<file path="src/rtl/nes_controller_emulator.sv">
`timescale 1ns/1ps
// nes_controller_emulator
//   Pad-side responder for the NES/SNES latch/clock serial protocol. Behaves
//   like a 4021 shift-register pad: while the host holds latch high the
//   parallel button state is loaded continuously. Once latch drops, each
//   rising edge of the host clock presents the next button on the data line.
//   Host pins are asynchronous, so each pin is synchronised and glitch
//   filtered before any edge is acted upon.
//
// Parameters
//   NUM_BITS      bits per poll (8 = NES, 16 = SNES, at most 16)
//   SYNC_STAGES   synchroniser depth on both host pins (at least 2)
//   FILTER_CYCLES consecutive differing synced samples needed to flip a level
//   FILL_LEVEL    data level driven after all NUM_BITS have been shifted out
//
// Ports
//   i_clk          system clock
//   i_rst_n        asynchronous reset, active low
//   i_buttons      button state, 1 = pressed, bit0 = A (synchronous to i_clk)
//   i_nes_latch    host latch, asynchronous, active high
//   i_nes_clk      host shift clock, asynchronous, idles high
//   o_nes_data     serial data, active low (pressed drives 0)
//   o_poll_strobe  one-cycle pulse when an accepted latch falling edge starts a poll
//   o_shift_active high while bits are being shifted out
//   o_bit_index    bits shifted since the last latch, saturates at NUM_BITS
module nes_controller_emulator #(
  parameter int NUM_BITS      = 8,
  parameter int SYNC_STAGES   = 2,
  parameter int FILTER_CYCLES = 2,
  parameter bit FILL_LEVEL    = 1'b0
) (
  input  logic                i_clk,
  input  logic                i_rst_n,
  input  logic [NUM_BITS-1:0] i_buttons,
  input  logic                i_nes_latch,
  input  logic                i_nes_clk,
  output logic                o_nes_data,
  output logic                o_poll_strobe,
  output logic                o_shift_active,
  output logic [4:0]          o_bit_index
);

  localparam int         CW         = $clog2(FILTER_CYCLES + 1);
  localparam logic [CW-1:0] CNT_LAST = CW'(FILTER_CYCLES - 1);
  localparam logic [CW-1:0] CNT_ONE  = CW'(1);
  localparam logic [4:0] LAST_INDEX = 5'(NUM_BITS - 1);

  // Channel 0 is latch (idles low), channel 1 is the host clock (idles high).
  localparam logic [1:0] IDLE_LEVELS = 2'b10;

  typedef enum logic [1:0] {
    S_IDLE,
    S_LATCHED,
    S_SHIFTING,
    S_DONE
  } state_t;

  logic [1:0]                  w_pins;
  logic [1:0][SYNC_STAGES-1:0] r_sync;
  logic [1:0]                  r_filt;
  logic [1:0][CW-1:0]          r_cnt;
  logic                        r_clkPrev;
  logic                        w_latch;
  logic                        w_clkRise;

  state_t                      r_state;
  state_t                      w_nextState;
  logic                        w_load;
  logic                        w_shift;
  logic                        w_strobe;
  logic                        w_lastShift;

  logic [NUM_BITS-1:0]         r_shreg;
  logic [4:0]                  r_bitIndex;
  logic                        r_data;
  logic                        r_pollStrobe;

  assign w_pins = {i_nes_clk, i_nes_latch};

  // Synchroniser chain plus glitch filter per pin. The filtered level only
  // moves after FILTER_CYCLES back-to-back synced samples disagree with it;
  // any agreeing sample restarts the count.
  always_ff @(posedge i_clk or negedge i_rst_n) begin
    if (!i_rst_n) begin
      r_sync[0] <= '0;
      r_sync[1] <= '1;
      r_filt    <= IDLE_LEVELS;
      r_cnt     <= '0;
      r_clkPrev <= 1'b1;
    end else begin
      for (int ch = 0; ch < 2; ch++) begin
        r_sync[ch] <= {r_sync[ch][SYNC_STAGES-2:0], w_pins[ch]};
        if (r_sync[ch][SYNC_STAGES-1] != r_filt[ch]) begin
          if (r_cnt[ch] == CNT_LAST) begin
            r_filt[ch] <= ~r_filt[ch];
            r_cnt[ch]  <= '0;
          end else begin
            r_cnt[ch] <= r_cnt[ch] + CNT_ONE;
          end
        end else begin
          r_cnt[ch] <= '0;
        end
      end
      r_clkPrev <= r_filt[1];
    end
  end

  assign w_latch     = r_filt[0];
  assign w_clkRise   = r_filt[1] & ~r_clkPrev;
  assign w_lastShift = (r_bitIndex == LAST_INDEX);

  // State register.
  always_ff @(posedge i_clk or negedge i_rst_n) begin
    if (!i_rst_n) begin
      r_state <= S_IDLE;
    end else begin
      r_state <= w_nextState;
    end
  end

  // Next-state and control decode. A high latch overrides everything,
  // including a host clock edge arriving in the same cycle.
  always_comb begin
    w_nextState = r_state;
    w_load      = 1'b0;
    w_shift     = 1'b0;
    w_strobe    = 1'b0;
    if (w_latch) begin
      w_nextState = S_LATCHED;
      w_load      = 1'b1;
    end else begin
      case (r_state)
        S_LATCHED: begin
          w_nextState = S_SHIFTING;
          w_strobe    = 1'b1;
        end
        S_SHIFTING: begin
          if (w_clkRise) begin
            w_shift = 1'b1;
            if (w_lastShift) begin
              w_nextState = S_DONE;
            end
          end
        end
        default: begin
        end
      endcase
    end
  end

  // Shift register and registered data line. The register holds inverted
  // buttons so its LSB is directly the active-low level to present.
  always_ff @(posedge i_clk or negedge i_rst_n) begin
    if (!i_rst_n) begin
      r_shreg      <= '1;
      r_bitIndex   <= '0;
      r_data       <= 1'b1;
      r_pollStrobe <= 1'b0;
    end else begin
      r_pollStrobe <= w_strobe;
      if (w_load) begin
        r_shreg    <= ~i_buttons;
        r_bitIndex <= '0;
        r_data     <= ~i_buttons[0];
      end else if (w_shift) begin
        r_shreg    <= {FILL_LEVEL, r_shreg[NUM_BITS-1:1]};
        r_bitIndex <= r_bitIndex + 5'd1;
        r_data     <= w_lastShift ? FILL_LEVEL : r_shreg[1];
      end
    end
  end

  assign o_nes_data     = r_data;
  assign o_poll_strobe  = r_pollStrobe;
  assign o_shift_active = (r_state == S_SHIFTING);
  assign o_bit_index    = r_bitIndex;

endmodule

</file>
<file path="config.mk">
export PLATFORM = ihp-sg13g2
export DESIGN_NAME = nes_controller_emulator
export DESIGN_NICKNAME = d
export VERILOG_FILES = /design/src/rtl/nes_controller_emulator.sv
export SDC_FILE = /design/constraint.sdc
export NUM_CORES = 1
export LEC_CHECK = 0
export BUFFER_PORTS_ARGS = -buffer_cell sg13g2_buf_4
export CAP_MARGIN = 20
export CORE_MARGIN = 20
export CORE_UTILIZATION = 45
export CTS_CLUSTER_SIZE = 8
export DETAILED_ROUTE_END_ITERATION = 8
export MAX_ROUTING_LAYER = Metal4
export PLACE_DENSITY_LB_ADDON = 0.05
export SLEW_MARGIN = 20
export SYNTH_ARGS = -nofsm -noshare
export SYNTH_HDL_FRONTEND = slang
export SYNTH_SLANG_ARGS = --single-unit
</file>
<file path="constraint.sdc">
create_clock -name i_clk -period 1.69 [get_ports i_clk]
set_clock_uncertainty 0.05 [all_clocks]
set_input_delay 0 -clock i_clk [delete_from_list [all_inputs] [get_ports i_clk]]
set_output_delay 0 -clock i_clk [all_outputs]
set_load 0.05 [all_outputs]
</file>
==> results of run 1 <==
-- stage by stage --
step | utilization (%) | total power, mW
2_1_floorplan | - | 1.64
3_3_place_gp | 55.2 | 1.72
3_5_place_dp | 55.2 | 1.74
4_1_cts | 61.0 | 2.00
5_1_grt | 61.0 | 2.09
6_report | 61.0 | 1.98
-- power by group through the flow --
stage          clock, mW  sequential (mW)  combinational [mW]
3_5_place_dp           0             1.21               0.527
4_1_cts            0.254             1.20               0.546
3_3_place_gp           0             1.21               0.520
6_report           0.247             1.20               0.540
5_1_grt            0.279             1.21               0.603
2_1_floorplan          0             1.21               0.423
-- layout by cell type (no fill, tap or decap), types with 2 or more instances in the layout --
cell type,n
dlygate4sd3_1,11
dfrbpq_1,27
nand2_1,7
a21oi_1,3
nand3_1,13
buf_4,24
xnor2_1,2
nand4_1,3
mux2_1,6
o21ai_1,8
inv_1,8
buf_1,10
nor2_1,11
and2_1,2
nor2b_1,11
nor3_1,2
-- layout make-up --
class,count,area share [%]
Clock buffer,5,2.64
Sequential cell,27,48.2
Inverter,8,1.65
Timing Repair Buffer,41,19.6
Clock inverter,1,0.198
Multi-Input combinational cell,76,27.8
-- worst min-delay path by stage --
stage	cells past startpoint	endpoint	startpoint
floorplan	0	r_sync[0]	i_nes_latch
global placement	1	r_sync[0]	i_nes_latch
detailed placement	1	r_sync[0]	i_nes_latch
CTS	0	r_sync[3]	r_sync[2]
global route	0	r_sync[3]	r_sync[2]
finish	0	r_sync[1]	r_sync[0]
-- routing by layer --
metal   vias up  wire [um]  share of wire (%)  global-route usage (%)
Metal5        -          0                  0                       -
Metal4        0         40                1.2                       0
Metal3        4       1530                 45                    6.71
Metal2      385       1800                 53                    11.3
Metal1      497          -                  -                       -
-- worst register-to-register path, delay by kind of cell, from the launching register on --
kind	cells	stage delay (ps)
and+or+nand+nor	2	310
buffers and inverters	2	230
DFF	1	190
muxes	1	160
-- cell families (layout without fill, tap and decap cells) --
| family | after synthesis | in the layout | share of synthesized area, % |
|---|---|---|---|
| AOI/OAI and AO/OA | 13 | 13 | 5.60 |
| buffers and inverters | 15 | 55 | 6.66 |
| and+or+nand+nor | 55 | 55 | 22.3 |
| xor gates and xnor gates | 2 | 2 | 1.30 |
| muxes | 6 | 6 | 4.87 |
| DFF | 27 | 27 | 59.2 |
-- sequential cells by signal, indices dropped and copies added (netlist names) --
signal         flops
r_shreg            7
o_bit_index        5
r_cnt              4
r_sync             4
r_filt             2
r_state            2
o_nes_data         1
o_poll_strobe      1
r_clkPrev          1
-- timing repair --
item / CTS / global route
endpoints found under the hold margin: 15 / 0
hold buffers: 11 / 0
endpoints found under the setup margin: 0 / 0
==> impl_metrics.env, run 1 <==
export IMPL_tightest_slew_ps=220
export IMPL_cts_buffers_inserted=5
export IMPL_cts_max_level=2
export IMPL_arrival_ps=1080
export IMPL_cts_root_buf="buf_4"
export IMPL_wirelength_um=3380
export IMPL_crit_type="reg2reg"
export IMPL_p_sw_uw=511
export IMPL_crit_start="r_state[0]"
export IMPL_cp_top_family="simple AND/OR/NAND/NOR gates"
export IMPL_dp_cells=141
export IMPL_rr_endpoint="o_bit_index[2]"
export IMPL_whs_ps=151
export IMPL_maxSlewHeadroom_pct=91.2
export IMPL_pwr_share_seq_pct=60.3
export IMPL_dp_slack_ps=671
export IMPL_p_int_mw=1.47
export IMPL_wire_per_inst_um=21.4
export IMPL_rsz0062_at_grt="no"
export IMPL_ios=20
export IMPL_synth_seq_area_share_pct=59.2
export IMPL_drc=0
export IMPL_drv_slew=0
export IMPL_layout_setup_ws_ps=647
export IMPL_fin_crit_sh_pct=61.7
export IMPL_first_pass_iters=3
export IMPL_reg2reg_from="r_state[0]"
export IMPL_syn_area_mm2=0.00223
export IMPL_setup_viol=0
export IMPL_rrSetupSlack_ps=650
export IMPL_cts_resized=0
export IMPL_final_cell_count_no_fill=158
export IMPL_path_clk_slew_ps=50
export IMPL_dp_hpwl_um=2580
export IMPL_seqCellArea_mm2=0.00132
export IMPL_rr_worst_depth=5
export IMPL_multi_input_comb_area_um2=762
export IMPL_post_route_min_period_ps=1040
export IMPL_io_buffers=19
export IMPL_placed_area_mm2=0.00249
export IMPL_synth_area_top_cells="dfrbpq_1 (59%), nand3_1 (5.3%), mux2_1 (4.9%)"
export IMPL_crit_path_top_delay_cell="dfrbpq_1"
export IMPL_nFillCells=241
export IMPL_worstPathRequired_ps=1730
export IMPL_area_growth_pct=22.9
export IMPL_clockBufferDepth=2
export IMPL_setup_tns_ps=0
export IMPL_grt_use_total_pct=6.07
export IMPL_yosysTopAreaCellShare_pct=59.2
export IMPL_grt_pass1_vias=991
export IMPL_cpPeakStageDelay_ps=190
export IMPL_power_switching_share_pct=25.8
export IMPL_fin_nets=171
export IMPL_cap_violations=0
export IMPL_grt_remaining_overflow=0
export IMPL_cp_num_buf_inv=2
export IMPL_pwr_share_comb_pct=27.2
export IMPL_cts_sinks=27
export IMPL_initialDrtViolationCount=23
export IMPL_crit_path_cell_trace="nand2b_2 > inv_2 > buf_1 > nand4_1 > mux2_1"
export IMPL_design_core_area_mm2=0.00450
export IMPL_antenna_left=0
export IMPL_crit_path_start_kind="flop"
export IMPL_vias=886
export IMPL_n_tap_cell=0
export IMPL_grt_max_degree=9
export IMPL_max_freq_mhz=959
export IMPL_peakVddDrop_uv=17100
export IMPL_cp_num_cells=5
export IMPL_antenna_found_initial=0
export IMPL_syn_nets=130
export IMPL_netlist_instances=118
export IMPL_clkPwrFrac_pct=12.5
export IMPL_power_density_mw_per_mm2=723
export IMPL_endpoint="o_bit_index[2]"
export IMPL_synth_seq_cells=27
export IMPL_die_area_mm2=0.0122
export IMPL_synth_ff_type="dfrbpq_1"
export IMPL_rows=17
export IMPL_status="completed"
export IMPL_crit_path_end_kind="flop"
export IMPL_synth_area_leader_cell="dfrbpq_1"
export IMPL_drive_above_1_share_pct=18.4
export IMPL_yosys_warnings=1
export IMPL_clk_latency_ps=200
export IMPL_drv_fanout=0
export IMPL_crit_fanout=6
export IMPL_die_w_um=110
export IMPL_initial_core_util_pct=49.6
export IMPL_gp_congestion=0.605
export IMPL_yosys_top_cells_count="dfrbpq_1 (27), nand3_1 (13), nor2_1 (11), nor2b_1 (11), o21ai_1 (8)"
export IMPL_hold_viol=0
export IMPL_die_y_um=110
export IMPL_p_leak_nw=127
export IMPL_hp_class="reg2reg"
export IMPL_via_per_inst=5.61
export IMPL_diodes=0
export IMPL_cts_tree="built"
export IMPL_synth_cell_type_count=25
export IMPL_cts_setup_buffers=0
export IMPL_grt_pass1_wl_um=5790
export IMPL_syn_area_per_cell_um2=18.9
export IMPL_yosysMostFrequentCell="dfrbpq_1"
export IMPL_final_cell_area_mm2=0.00275
Note: power is estimated with default switching activity, not from simulation.
==> run 2: changes to the inputs <==
- clock period: 1.69 -> 0.9 ns (I/O delays scaled with it)
==> impl_metrics.env, run 2 (synthesis results as in run 1) <==
export IMPL_status="completed"
export IMPL_final_cell_count_no_fill=172
export IMPL_grt_pass1_vias=1015
export IMPL_path_clk_slew_ps=50
export IMPL_hold_path_depth=0
export IMPL_setup_viol=0
export IMPL_worstPathRequired_ps=920
export IMPL_crit_path_cell_trace="nand2b_2 > buf_1 > nor4_2 > a221oi_1"
export IMPL_maxSlewHeadroom_pct=93.0
export IMPL_max_freq_mhz=1140
export IMPL_rr_endpoint="o_nes_data"
export IMPL_n_tap_cell=0
export IMPL_initialDrtViolationCount=16
export IMPL_dp_cells=151
export IMPL_drv_slew=0
export IMPL_rr_worst_depth=4
export IMPL_wire_per_inst_um=20.2
export IMPL_wirelength_um=3470
export IMPL_cts_tree="built"
export IMPL_arrival_ps=900
export IMPL_antenna_found_initial=0
export IMPL_reg2reg_from="r_state[0]"
export IMPL_drv_fanout=0
export IMPL_final_cell_mix="buf_4 (26), dfrbpq_1 (23), buf_1 (16)"
export IMPL_cpPeakStageDelay_ps=180
export IMPL_layout_setup_ws_ps=25.8
export IMPL_crit_path_start_kind="flop"
export IMPL_p_leak_nw=121
export IMPL_gp_congestion=0.603
export IMPL_holdPathEnd="r_sync[1]"
export IMPL_metal2_length_um=1820
export IMPL_cts_sinks=27
export IMPL_tightest_slew_ps=174
export IMPL_cts_max_level=2
export IMPL_final_cell_area_mm2=0.00293
export IMPL_antenna_left=0
export IMPL_vias=936
export IMPL_cap_violations=0
export IMPL_die_w_um=110
export IMPL_fin_nets=183
export IMPL_crit_path_top_delay_cell="dfrbpq_1"
export IMPL_top_register="r_shreg"
export IMPL_area_growth_pct=31.0
export IMPL_cts_buffers_inserted=5
export IMPL_peakVddDrop_uv=18100
export IMPL_power_density_mw_per_mm2=1350
export IMPL_post_route_min_period_ps=874
export IMPL_placed_area_mm2=0.00258
export IMPL_dp_hpwl_um=2650
export IMPL_drc=0
export IMPL_dp_slack_ps=13.7
export IMPL_rrSetupSlack_ps=30
export IMPL_layout_commonest_cell="buf_4"
export IMPL_clockBufferDepth=2
export IMPL_grt_pass1_wl_um=5870
export IMPL_crit_type="reg2reg"
export IMPL_first_pass_iters=4
export IMPL_die_area_mm2=0.0122
export IMPL_grt_remaining_overflow=0
export IMPL_die_y_um=110
export IMPL_design_core_area_mm2=0.00450
export IMPL_grt_use_total_pct=6.02
export IMPL_io_buffers=19
export IMPL_diodes=0
export IMPL_crit_path_end_kind="flop"
export IMPL_crit_fanout=5
export IMPL_grt_max_degree=9
export IMPL_via_per_inst=5.44
export IMPL_hold_viol=0
export IMPL_rsz0062_at_grt="yes"
export IMPL_hold_start="r_sync[0]"
export IMPL_wl_metal3_um=1620
export IMPL_drive_above_1_share_pct=25.0
export IMPL_clk_latency_ps=200
export IMPL_hp_class="reg2reg"
export IMPL_initial_core_util_pct=49.6
export IMPL_dr_wl_metal4_um=21
export IMPL_rows=17
export IMPL_cts_root_buf="buf_4"
export IMPL_ios=20
export IMPL_largest_register_ffs=7
export IMPL_fin_crit_sh_pct=97.1
export IMPL_nFillCells=220
-- run 2: worst max-delay path by stage --
stage | start | endpoint | slack, ps | cells after the start
after CTS | r_state[0] | o_shift_active | 7 | 4
final | r_state[0] | o_nes_data | 30 | 4
after floorplan | r_state[0] | o_bit_index[4] | 40 | 4
after detailed placement | r_state[0] | r_shreg[4] | 10 | 4
after global routing | r_state[0] | r_shreg[6] | -20 | 4
after global placement | r_state[0] | r_shreg[4] | 30 | 4
-- run 2: repair_timing --
action                     in CTS  in global routing
gates resized for setup         1                  9
pin swaps                       0                  1
cloned                          0                  0
setup buffers                   1                  1
hold endpoints to repair       14                  0
hold buffers                   11                  0
setup endpoints to repair       2                 12
-- run 2: routing by layer --
| layer | part of all wire [%] | vias up | GRT usage (%) |
|---|---|---|---|
| Metal5 | 0 | - | - |
| Metal3 | 47 | 7 | 6.97 |
| Metal1 | - | 525 | - |
| Metal2 | 53 | 404 | 10.8 |
| Metal4 | 0.61 | 0 | 0 |
-- run 2: where the power goes --
group	switching (mW)	internal [mW]
combinational	0.651	0.601
sequential	0.110	2.12
clock	0.252	0.234
total	1.01	2.95
-- run 2: layout make-up --
cell class	instances	area, um2	area share [%]
clock buffer	7	87.1	2.98
clock inverter	1	5.44	0.186
inverter	8	49.0	1.67
multi-input combinational	76	777	26.5
sequential	27	1330	45.4
timing repair buffer	53	679	23.2
-- run 2: per-stage QoR --
step	hold slack, ps	TNS, ps	total power [mW]	utilization (%)
CTS	150	0	3.91	63.7
finish	148	0	3.96	65.0
global placement	42.0	0	3.34	57.3
floorplan	-17.8	0	3.08	-
global route	156	-131	4.16	65.0
detailed placement	42.5	0	3.37	57.3
-- run 2: worst max-delay path, delay by kind of cell (launching register included) --
| family | cells | cell delay, ps |
|---|---|---|
| buf+inv | 1 | 120 |
| simple gates | 2 | 290 |
| flops | 1 | 180 |
| compound gates | 1 | 100 |
==> run 3: changes to the inputs <==
- CTS_CLUSTER_DIAMETER: default -> 60
- GPL_TIMING_DRIVEN: default -> 0
==> impl_metrics.env, run 3 (synthesis results as in run 1) <==
export IMPL_status="finished, violations left"
export IMPL_violations="negative setup slack"
export IMPL_grt_pass1_wl_um=6420
export IMPL_ios=20
export IMPL_drv_fanout=0
export IMPL_rows=17
export IMPL_diodes=0
export IMPL_dp_cells=148
export IMPL_seqCellArea_mm2=0.00134
export IMPL_drive_above_1_share_pct=29.4
export IMPL_busiest_layer="Metal2"
export IMPL_use_metal4_pct=0
export IMPL_final_cell_mix="buf_4 (24), buf_1 (20), dfrbpq_1 (18)"
export IMPL_wire_per_inst_um=22.8
export IMPL_gp_congestion=0.602
export IMPL_path_clk_slew_ps=50
export IMPL_maxSlewHeadroom_pct=90.4
export IMPL_max_freq_mhz=1080
export IMPL_setup_viol=2
export IMPL_multi_input_comb_area_um2=777
export IMPL_wirelength_um=4100
export IMPL_hp_class="in2async"
export IMPL_die_y_um=110
export IMPL_arrival_ps=970
export IMPL_whs_ps=113
export IMPL_cap_violations=0
export IMPL_area_growth_pct=39.9
export IMPL_clockBufferDepth=2
export IMPL_crit_path_start_kind="flop"
export IMPL_peakVddDrop_uv=23300
export IMPL_io_buffers=19
export IMPL_top_register="r_shreg"
export IMPL_n_tap_cell=0
export IMPL_final_cell_count_no_fill=180
export IMPL_cpPeakStageDelay_ps=190
export IMPL_design_core_area_mm2=0.00450
export IMPL_worstPathRequired_ps=940
export IMPL_initial_core_util_pct=49.6
export IMPL_dp_hpwl_um=2680
export IMPL_clk_latency_ps=200
export IMPL_crit_path_end_kind="flop"
export IMPL_cp_top_family="simple AND/OR/NAND/NOR gates"
export IMPL_placed_area_mm2=0.00260
export IMPL_first_pass_iters=4
export IMPL_cts_max_level=2
export IMPL_cts_buffers_inserted=5
export IMPL_die_area_mm2=0.0122
export IMPL_rsz0062_at_grt="yes"
export IMPL_crit_fanout=4
export IMPL_post_route_min_period_ps=929
export IMPL_grt_pass1_vias=1033
export IMPL_tightest_slew_ps=241
export IMPL_grtUsagemetal3_pct=7.21
export IMPL_grt_remaining_overflow=0
export IMPL_layout_commonest_cell="buf_4"
export IMPL_nFillCells=203
export IMPL_antenna_left=0
export IMPL_antenna_found_initial=0
export IMPL_crit_type="reg2reg"
export IMPL_grt_util_metal2_pct=12.5
export IMPL_drc=0
export IMPL_cp_num_buf_inv=2
export IMPL_drv_slew=0
export IMPL_hold_viol=0
export IMPL_grt_use_total_pct=6.62
export IMPL_power_density_mw_per_mm2=1410
export IMPL_cts_tree="built"
export IMPL_vias=990
export IMPL_p_leak_nw=115
export IMPL_final_cell_area_mm2=0.00312
export IMPL_grt_max_degree=9
export IMPL_crit_path_top_delay_cell="dfrbpq_2"
export IMPL_fin_crit_sh_pct=103
export IMPL_largest_register_ffs=7
export IMPL_via_per_inst=5.50
export IMPL_fin_nets=191
export IMPL_layout_setup_ws_ps=-29.5
export IMPL_cts_sinks=27
export IMPL_crit_path_cell_trace="nand2b_2 > buf_8 > buf_16 > nor4_2 > mux2_1"
export IMPL_initialDrtViolationCount=44
export IMPL_die_w_um=110
export IMPL_cts_root_buf="buf_4"
export IMPL_dp_slack_ps=-195
-- run 3: repair_timing --
| item | in CTS | in global routing |
|---|---|---|
| hold buffers | 10 | 0 |
| setup endpoints to repair | 16 | 16 |
| endpoints found under the hold margin | 10 | 0 |
| setup buffers | 8 | 7 |
| gates resized for setup | 23 | 7 |
| cloned | 0 | 0 |
| pin swaps | 9 | 8 |
-- run 3: final timing paths --
kind,start,endpoint,slack (ps),depth (start not counted)
worst max-delay path,r_state[0],o_bit_index[4],-30,5
worst min-delay path,i_rst_n,o_bit_index[3],110,2
worst max register to register,r_state[0],o_bit_index[4],-30,5
worst min register to register,r_sync[0],r_sync[1],150,0
max in group asynchronous,i_rst_n,r_shreg[4],130,4
min in group i_clk,r_sync[0],r_sync[1],150,0
-- run 3: final cells by class --
cell class / count / share of cell area, %
plain buffers: 6 / 2.61
multi-input cells: 76 / 24.9
clock buffers: 7 / 2.79
flip-flops and latches: 27 / 42.9
inverters: 8 / 1.45
clock inverters: 1 / 0.174
repair buffers: 55 / 25.3
-- run 3: worst register-to-register path, delay by kind of cell (launching register included) --
kind / cells / stage delay [ps]
buf+inv: 2 / 170
simple gates: 2 / 230
flops: 1 / 190
mux: 1 / 180
-- run 3: per-layer routing --
| metal | part of all wire, % | wire (um) | vias to the layer above |
|---|---|---|---|
| Metal5 | 0 | 0 | - |
| Metal4 | 2.9 | 117 | 0 |
| Metal3 | 41 | 1700 | 24 |
| Metal2 | 56 | 2280 | 421 |
| Metal1 | - | - | 545 |
-- run 3: where the power goes --
group / switching (mW) / total, mW / internal [mW]
registers: 0.109 / 2.24 / 2.14
logic: 0.782 / 1.68 / 0.898
clock network: 0.259 / 0.493 / 0.234
-- run 3: through the flow --
step | TNS, ps | util (%) | power (mW)
2_1_floorplan | 0 | - | 3.08
3_3_place_gp | -27.3 | 55.9 | 3.35
3_5_place_dp | -2930 | 57.7 | 3.45
4_1_cts | -54.4 | 68.0 | 4.32
5_1_grt | -455 | 69.4 | 4.62
6_report | -40.5 | 69.4 | 4.42
